===== src/rtl/operand_fetch_pkg.sv =====
// Shared definitions for the decode / operand-fetch / writeback stages:
// datapath width, register count, opcode encodings and instruction field helpers.
package operand_fetch_pkg;

   localparam int unsigned XLEN   = 32;
   localparam int unsigned NREG   = 32;
   localparam int unsigned REG_AW = 5;

   localparam int unsigned OPC_LSB = 0;
   localparam int unsigned OPC_W   = 7;
   localparam int unsigned RD_LSB  = 7;
   localparam int unsigned RS1_LSB = 15;
   localparam int unsigned RS2_LSB = 20;

   typedef enum logic [OPC_W-1:0] {
      OP_LUI    = 7'b0110111,
      OP_AUIPC  = 7'b0010111,
      OP_JAL    = 7'b1101111,
      OP_JALR   = 7'b1100111,
      OP_LOAD   = 7'b0000011,
      OP_STORE  = 7'b0100011,
      OP_BRANCH = 7'b1100011,
      OP_REG    = 7'b0110011,
      OP_IMM    = 7'b0010011
   } opcode_e;

   function automatic logic [REG_AW-1:0] rs1_of(input logic [31:0] ir);
      return ir[RS1_LSB +: REG_AW];
   endfunction

   function automatic logic [REG_AW-1:0] rs2_of(input logic [31:0] ir);
      return ir[RS2_LSB +: REG_AW];
   endfunction

   function automatic logic [REG_AW-1:0] rd_of(input logic [31:0] ir);
      return ir[RD_LSB +: REG_AW];
   endfunction

   function automatic logic [OPC_W-1:0] opcode_of(input logic [31:0] ir);
      return ir[OPC_LSB +: OPC_W];
   endfunction

   function automatic logic uses_rs1(input logic [OPC_W-1:0] op);
      return !(op == OP_LUI || op == OP_AUIPC || op == OP_JAL);
   endfunction

   function automatic logic uses_rs2(input logic [OPC_W-1:0] op);
      return (op == OP_REG || op == OP_STORE || op == OP_BRANCH);
   endfunction

   function automatic logic writes_rd(input logic [OPC_W-1:0] op, input logic [REG_AW-1:0] rd);
      return !(op == OP_STORE || op == OP_BRANCH) && (rd != '0);
   endfunction

endpackage


===== src/rtl/operand_fetch_reg_file.sv =====
// reg_file: NREG x WIDTH register file, one write port, two combinational
// read ports, x0 hardwired to zero. Define REG_BYPASS_EN for same-cycle
// write-through from the write port to the read ports.
module reg_file #(
   parameter int unsigned WIDTH = operand_fetch_pkg::XLEN,
   parameter int unsigned DEPTH = operand_fetch_pkg::NREG
) (
   input  logic                                 clk,
   input  logic                                 rst,
   input  logic [operand_fetch_pkg::REG_AW-1:0] wr_addr,
   input  logic [WIDTH-1:0]                     wr_data,
   input  logic [operand_fetch_pkg::REG_AW-1:0] rd_addr1,
   input  logic [operand_fetch_pkg::REG_AW-1:0] rd_addr2,
   output logic [WIDTH-1:0]                     rd_data1,
   output logic [WIDTH-1:0]                     rd_data2
);

   logic [WIDTH-1:0] regs [DEPTH];

   // Commit the writeback port; address 0 is a no-write
   always_ff @(posedge clk) begin
      if (rst) begin
         for (int unsigned i = 0; i < DEPTH; i++) regs[i] <= '0;
      end else if (wr_addr != '0) begin
         regs[wr_addr] <= wr_data;
      end
   end

   // Combinational reads, x0 forced to zero, optional write-through
   always_comb begin
      rd_data1 = (rd_addr1 == '0) ? '0 : regs[rd_addr1];
      rd_data2 = (rd_addr2 == '0) ? '0 : regs[rd_addr2];
`ifdef REG_BYPASS_EN
      if (rd_addr1 != '0 && rd_addr1 == wr_addr) rd_data1 = wr_data;
      if (rd_addr2 != '0 && rd_addr2 == wr_addr) rd_data2 = wr_data;
`endif
   end

endmodule


===== src/rtl/operand_fetch.sv =====
// operand_fetch: owns the register file, reads rs1/rs2 for the decoded
// instruction, tracks pending destinations in a busy scoreboard, stalls on
// RAW hazards and hands a registered operand bundle to execute.
// Define REG_BYPASS_EN to let a same-cycle writeback forward data and clear
// the hazard; otherwise a dependent instruction waits for the commit.
module operand_fetch #(
   parameter int unsigned XLEN = operand_fetch_pkg::XLEN,
   parameter int unsigned NREG = operand_fetch_pkg::NREG
) (
   input  logic                                 clk,
   input  logic                                 rst,
   input  logic                                 in_valid,
   output logic                                 in_ready,
   input  logic [31:0]                          in_IR,
   input  logic [XLEN-1:0]                      in_PC,
   input  logic [XLEN-1:0]                      wb_data,
   input  logic [operand_fetch_pkg::REG_AW-1:0] wb_address,
   output logic                                 out_valid,
   input  logic                                 out_ready,
   output logic [31:0]                          out_IR,
   output logic [XLEN-1:0]                      out_PC,
   output logic [XLEN-1:0]                      out_A,
   output logic [XLEN-1:0]                      out_B
);

   import operand_fetch_pkg::*;

   logic [REG_AW-1:0] rs1, rs2, rd;
   logic [OPC_W-1:0]  opcode;
   logic              use1, use2, wr_rd;
   logic              clr1, clr2, hazard, issue;
   logic [XLEN-1:0]   rdata1, rdata2;
   logic [NREG-1:0]   busy;

   assign rs1    = rs1_of(in_IR);
   assign rs2    = rs2_of(in_IR);
   assign rd     = rd_of(in_IR);
   assign opcode = opcode_of(in_IR);
   assign use1   = uses_rs1(opcode);
   assign use2   = uses_rs2(opcode);
   assign wr_rd  = writes_rd(opcode, rd);

   reg_file #(
      .WIDTH (XLEN),
      .DEPTH (NREG)
   ) u_reg_file (
      .clk      (clk),
      .rst      (rst),
      .wr_addr  (wb_address),
      .wr_data  (wb_data),
      .rd_addr1 (rs1),
      .rd_addr2 (rs2),
      .rd_data1 (rdata1),
      .rd_data2 (rdata2)
   );

   // Hazard detection and the decode-side handshake
   always_comb begin
`ifdef REG_BYPASS_EN
      clr1 = (wb_address == rs1);
      clr2 = (wb_address == rs2);
`else
      clr1 = 1'b0;
      clr2 = 1'b0;
`endif
      hazard   = (use1 && busy[rs1] && !clr1) || (use2 && busy[rs2] && !clr2);
      in_ready = (!out_valid || out_ready) && !hazard && !rst;
      issue    = in_valid && in_ready;
   end

   // Operand bundle register towards execute; holds while stalled downstream
   always_ff @(posedge clk) begin
      if (rst) begin
         out_valid <= 1'b0;
         out_IR    <= '0;
         out_PC    <= '0;
         out_A     <= '0;
         out_B     <= '0;
      end else if (issue) begin
         out_valid <= 1'b1;
         out_IR    <= in_IR;
         out_PC    <= in_PC;
         out_A     <= rdata1;
         out_B     <= rdata2;
      end else if (out_ready) begin
         out_valid <= 1'b0;
      end
   end

   // Busy scoreboard: writeback clears, issue sets (later assignment wins)
   always_ff @(posedge clk) begin
      if (rst) begin
         busy <= '0;
      end else begin
         if (wb_address != '0) busy[wb_address] <= 1'b0;
         if (issue && wr_rd)   busy[rd]         <= 1'b1;
         busy[0] <= 1'b0;
      end
   end

endmodule


===== config.mk =====
export PLATFORM = ihp-sg13g2
export DESIGN_NAME = operand_fetch
export DESIGN_NICKNAME = d
export VERILOG_FILES = /design/src/rtl/operand_fetch_pkg.sv /design/src/rtl/operand_fetch_reg_file.sv /design/src/rtl/operand_fetch.sv
export SDC_FILE = /design/constraint.sdc
export NUM_CORES = 2
export LEC_CHECK = 0
export BUFFER_PORTS_ARGS = -buffer_cell sg13g2_buf_2
export CAP_MARGIN = 40
export CORE_MARGIN = 24
export CORE_UTILIZATION = 55
export CTS_CLUSTER_DIAMETER = 150
export DETAILED_ROUTE_END_ITERATION = 10
export PLACE_DENSITY = 0.77
export SLEW_MARGIN = 40
export SYNTH_ARGS = -nofsm -noshare
export SYNTH_HDL_FRONTEND = slang
export SYNTH_SLANG_ARGS = --single-unit

===== constraint.sdc =====
create_clock -name clk -period 2.6 [get_ports clk]
set_input_delay 0.26 -clock clk [delete_from_list [all_inputs] [get_ports clk]]
set_output_delay 0.26 -clock clk [all_outputs]
set_load 0.02 [all_outputs]

Word-level counts from Yosys, hierarchy flattened. Memories as Yosys holds them, arrays and structs flattened. Index checks and enable logic that the tools add are counted.

Register bits: 161. Memory bits (writable): 1024. Word-level logic and storage cells: 73. Memories: 1.

Memories: u_reg_file.regs (depth 32, bits a word 32, rd ports 2, clocked after memory_dff 0, wr ports 32, line operand_fetch_reg_file.sv:18) `logic [WIDTH-1:0] regs [DEPTH];`.

Order comparisons: 6. Eq/ne operators: 6. Muxes and demuxes: 23. Bitwise operators: 3. Reduce and logical (&&, ||, !) cells: 27.

Operators by type and width (number): two-way mux 32 bit (6); bitwise AND 32 bit (1); NOT 32 bit (1); OR 32 bit (1); OR reduction 32 bit (1); < comparator 5 x 6 -> 1 bit (second input constant) (4); equality test 7 x 6 -> 1 bit (second input constant) (3); equality test 7 bit (second input constant) (2); two-way mux 1 bit (12); binary-select mux 1 bit (select 5 bit) (2); demux 1 bit (select 5 bit) (2); greater-or-equal comparator 5 x 1 -> 1 bit (second input constant) (2); zero test 5 bit (2); nonzero test 5 bit (2); logical AND 1 bit (9); equality test 7 x 5 -> 1 bit (second input constant) (1); logical OR 1 bit (7); zero test 1 bit (5); two-way mux 5 bit (1); nonzero test 2 bit (1).

Longest topological paths before layout.
Depth after elaboration: 12. Gate-level depth with buffers: 12. Mapped depth without buffers: 7.

By module. A second synthesis with hierarchy kept.

Cells, all modules: 6656. Area, all modules: 123793.7 µm².

Modules (own cells, without submodules): reg_file (instances 1, cells each 5974, area each 109193.3 µm², sequential area each 48596.9 µm²); operand_fetch (instances 1, cells each 682, area each 14600.4 µm², sequential area each 7838.2 µm²).

Least setup slack after synthesis. OpenSTA, ideal clock, no wires.

Path type: input -> register. From: input in_IR[20]. To: register out_B[21]. Library setup time: 0.122 ns. Arrival: 1.505 ns. Required time: 2.478 ns. Setup slack: 0.973 ns. Cell stages on the path: 9. Path buffers: 5. Cell sequence: buf_4 -> buf_8 -> buf_8 -> buf_4 -> buf_4 -> mux4_1 -> mux2_1 -> mux4_1 -> mux2_1.

Word-level cells in the longest chain between the ends: 8. Elaborated cells on any way between the ends: 11. Classes of those cells: mux: 3; reduce/logical: 7; memory: 1.

RTL lines: start, declared (line operand_fetch.sv:14) `input logic [31:0] in_IR,`; binary-select mux 1 bit (select 5 bit) (line operand_fetch.sv:66) `hazard = (use1 && busy[rs1] && !clr1) || (use2 && busy[rs2] && !clr2);`; two-way mux 1 bit (not written as such) (line operand_fetch.sv:66); logical AND 1 bit (line operand_fetch.sv:66); logical OR 1 bit (line operand_fetch.sv:66); zero test 1 bit (line operand_fetch.sv:67) `in_ready = (!out_valid || out_ready) && !hazard && !rst;`; logical AND 1 bit (2 in series) (line operand_fetch.sv:67); logical AND 1 bit (line operand_fetch.sv:68) `issue = in_valid && in_ready;`; end signal, assigned (line operand_fetch.sv:84) `out_B <= rdata2;`; end, declared (line operand_fetch.sv:23) `output logic [XLEN-1:0] out_B`.

Parallel ways exist; a longest one is shown, timed or not. The select of a mux whose other input is x is not followed. A chain may end at the register's enable or synchronous reset.

Worst setup path in the final report.
From: input in_IR[24]. To: register out_B[15].

The elaborated chain is that of the path after synthesis.

==> out/summary.txt <==
Tcrit/Tclk final: 0.8235
Nets@finish: 8279
PwrDens: 321.5 nW/um2
WL Metal3: 135.5 mm
Fin. Hold Viols: 0
Largest family of logic cells by synthesized area: multiplexers
LEAKAGE: 5524 nW
Clock transition at the registers of the reported paths: 0.02 ns
First-pass GRT wire length: 443.6 mm
CTS Sinks: 1152
Endpoint type of the worst setup path: flip-flop
Synthesis-to-finish area growth: 18.67%
Longest Clk Path Bufs: 4
Postcts setup bufs: 0
Total Routing Usage GR: 0.1450
Tot Pwr: 45.67 mW
Routed length per placed instance: 37.65 um
Top FF cell, synth: dfrbpq_1
Synthesized area: 119700 um2
Synth Warn #: 1
Root Buffer: buf_16
Well tap count: 0
H-tree Lvls: 5
Max-fanout violation count: 1
Synth area leader: dfrbpq_1
Register area share after synthesis: 0.4715
Final Hold Slack: 0.06182 ns
Critical-path cell with the highest stage delay: buf_1
Post-DP HPWL: 231.0 mm
CP Data Required Time: 2.90 ns
Seq cells post-synth: 1152
Layout Utilization: 0.6609
Cell Count Post-Placement: 7898
Hold Crit Class: primary input to flip-flop
Metal4 Wirelength: 23.73 mm
Layout cell share with drive strength beyond 1: 0.07693
Grt total ovfl: 0
CP max stage delay: 0.38 ns
Die width: 514.5 um
GPL Wtd Cong: 0.5712
Wirelength, routed: 308.4 mm
DIE HEIGHT: 514.5 um
Share of Yosys cell area claimed by the top area cell type: 0.4715
Core area: 214900 um2
DRC Markers: 0
Multiplexer share of the synthesized area: 0.2190
Rows: 122
Max Freq: 467.1 MHz
DRT antenna net count: 0
Worst Path Max Fanout: 7
Area of the die: 264700 um2
PortBufs: 234
Mapped Cells: 6201
TritonCTS clock tree: built
Setup TNS: 0 ns
Pins Over Slew Limit: 0
Top sig layer: Metal5
Relative slew slack: 0.6365
Worst skew pair latency: 0.43 ns
Vias in the first global route: 53395
Most common cell in the netlist: dfrbpq_1
Final Non-Filler Cells: 8191
Ports: 235
Status: finished, violations left
Most frequent cells after synthesis: 1152 x dfrbpq_1, 964 x o21ai_1, 895 x nand2_1
Setup CP Type: primary input to flip-flop
Largest net degree at the start of global routing: 17
RSZ-0062 raised after global routing: no
First drt pass iteration count: 5
Crit-path cells: dlygate4sd3_1, buf_2, inv_1, buf_4, buf_1, mux4_1, nand2b_1, o21ai_1, nor2_1, mux2_1
Initial antenna violation count: 4
Place WS: 0.3076 ns
Failing checks: max-fanout violations
Post-synthesis simple-gate area fraction: 0.1471
Final min period: 2.141 ns
Top post-synthesis cells by area: dfrbpq_1 47%, mux4_1 18%, o21ai_1 7.3%
Cts bufs inserted: 194
Post-synthesis compound-gate area fraction: 0.09469
Post-route cell area: 142000 um2
Xor/xnor share of the synthesized area: 0
Mapped Avg Cell Area: 19.30 um2
CP Launch Type: primary input
Via count: 55320
Max-Cap Viols: 0
Post-CTS sizing: 0
DR iter-0 viols: 4397
Peak supply drop: 11.95 mV
Wl on Metal2: 148.4 mm
Critical path data arrival time: 2.44 ns
CP delay by family, top: buffers and inverters
Area after DPL: 131200 um2
Post-Route Skew: 0.01859 ns
Vias/cell: 6.754
Synth cell types: 30
Worst Tran Pin Value: 0.9115 ns
Initial Util: 0.5569
Final worst slack: 0.4590 ns
Buf/Inv on CP: 5
Finish-stage setup viols: 0
## cells in the final DEF (no fill, tap or decap), types with 4 or more instances in the layout
master / Yosys / layout
nand2b_1: 888 / 888
nand3_1: 34 / 34
nand2_1: 895 / 895
buf_16: 14 / 211
buf_1: 313 / 841
and2_1: 15 / 15
nor2b_1: 187 / 187
o21ai_1: 964 / 964
nor3_1: 15 / 15
mux2_1: 275 / 275
a221oi_1: 13 / 13
or3_1: 7 / 7
buf_2: 294 / 379
a21oi_1: 38 / 38
dfrbpq_1: 1152 / 1152
dlygate4sd3_1: 0 / 80
nor2_1: 62 / 62
or2_1: 4 / 4
buf_4: 65 / 22
a22oi_1: 187 / 187
inv_1: 174 / 174
mux4_1: 557 / 557
nand3b_1: 5 / 5
tiehi: 1 / 1152
buf_8: 26 / 16
nand4_1: 4 / 4
nor4_1: 5 / 5
## sequential cells by signal (all words and copies together) (netlist names)
| signal | flops |
|---|---|
| busy | 31 |
| out_A | 32 |
| out_B | 32 |
| out_IR | 32 |
| out_PC | 32 |
| out_valid | 1 |
| u_reg_file.regs | 992 |
## what timing repair did
action / 4_1_cts / 5_1_grt
endpoints found under the hold margin: 122 / 0
hold buffers: 80 / 0
setup endpoints to repair: 0 / 0
## power by group
part / total, mW / internal, mW / switching, mW
sequential: 24.6 / 24.4 / 0.163
combinational: 3.46 / 1.81 / 1.65
clock: 17.6 / 11.8 / 5.85
## metal layers
metal	global-route usage	vias to the layer above
Metal3	0.2295	2995
Metal2	0.3501	26274
Metal1	-	25970
Metal5	0.0002797	-
Metal4	0.01229	81
## final cells by class
| class | count | area, um2 |
|---|---|---|
| Inverter | 176 | 961.6 |
| Multi-Input combinational cell | 4160 | 55160 |
| Clock buffer | 211 | 9549 |
| Antenna cell | 2 | 10.89 |
| Sequential cell | 1152 | 56440 |
| Tie cell | 1152 | 8361 |
| Timing Repair Buffer | 1338 | 11570 |
| Fill cell | 9611 | 72900 |
## logic make-up (layout without fill, tap and decap cells)
kind of cell           count (synthesis)  after routing
AO/OA/AOI/OAI                       1204           1204
buffers and inverters                888           1725
flip-flops                          1152           1152
multiplexers                         832            832
other                                  1           1154
AND/OR/NAND/NOR                     2124           2124
## tightest hold or removal path: cells and delay by family
family                 cells  cell delay (ns)
AO/OA/AOI/OAI              1             0.04
buffers and inverters      1             0.09
AND/OR/NAND/NOR            1             0.04
## path summary, 6_finish.rpt
path,startpoint,endpoint,slack [ns],cells past startpoint
worst max-delay path,in_IR[24],out_B[15],0.46,10
worst max register to register,busy[19],out_B[21],0.74,9
worst min register to register,u_reg_file.regs[12][30],u_reg_file.regs[12][30],0.31,2
worst min-delay path,wb_data[19],u_reg_file.regs[28][19],0.06,3
Power figures use the tool's default switching activity.
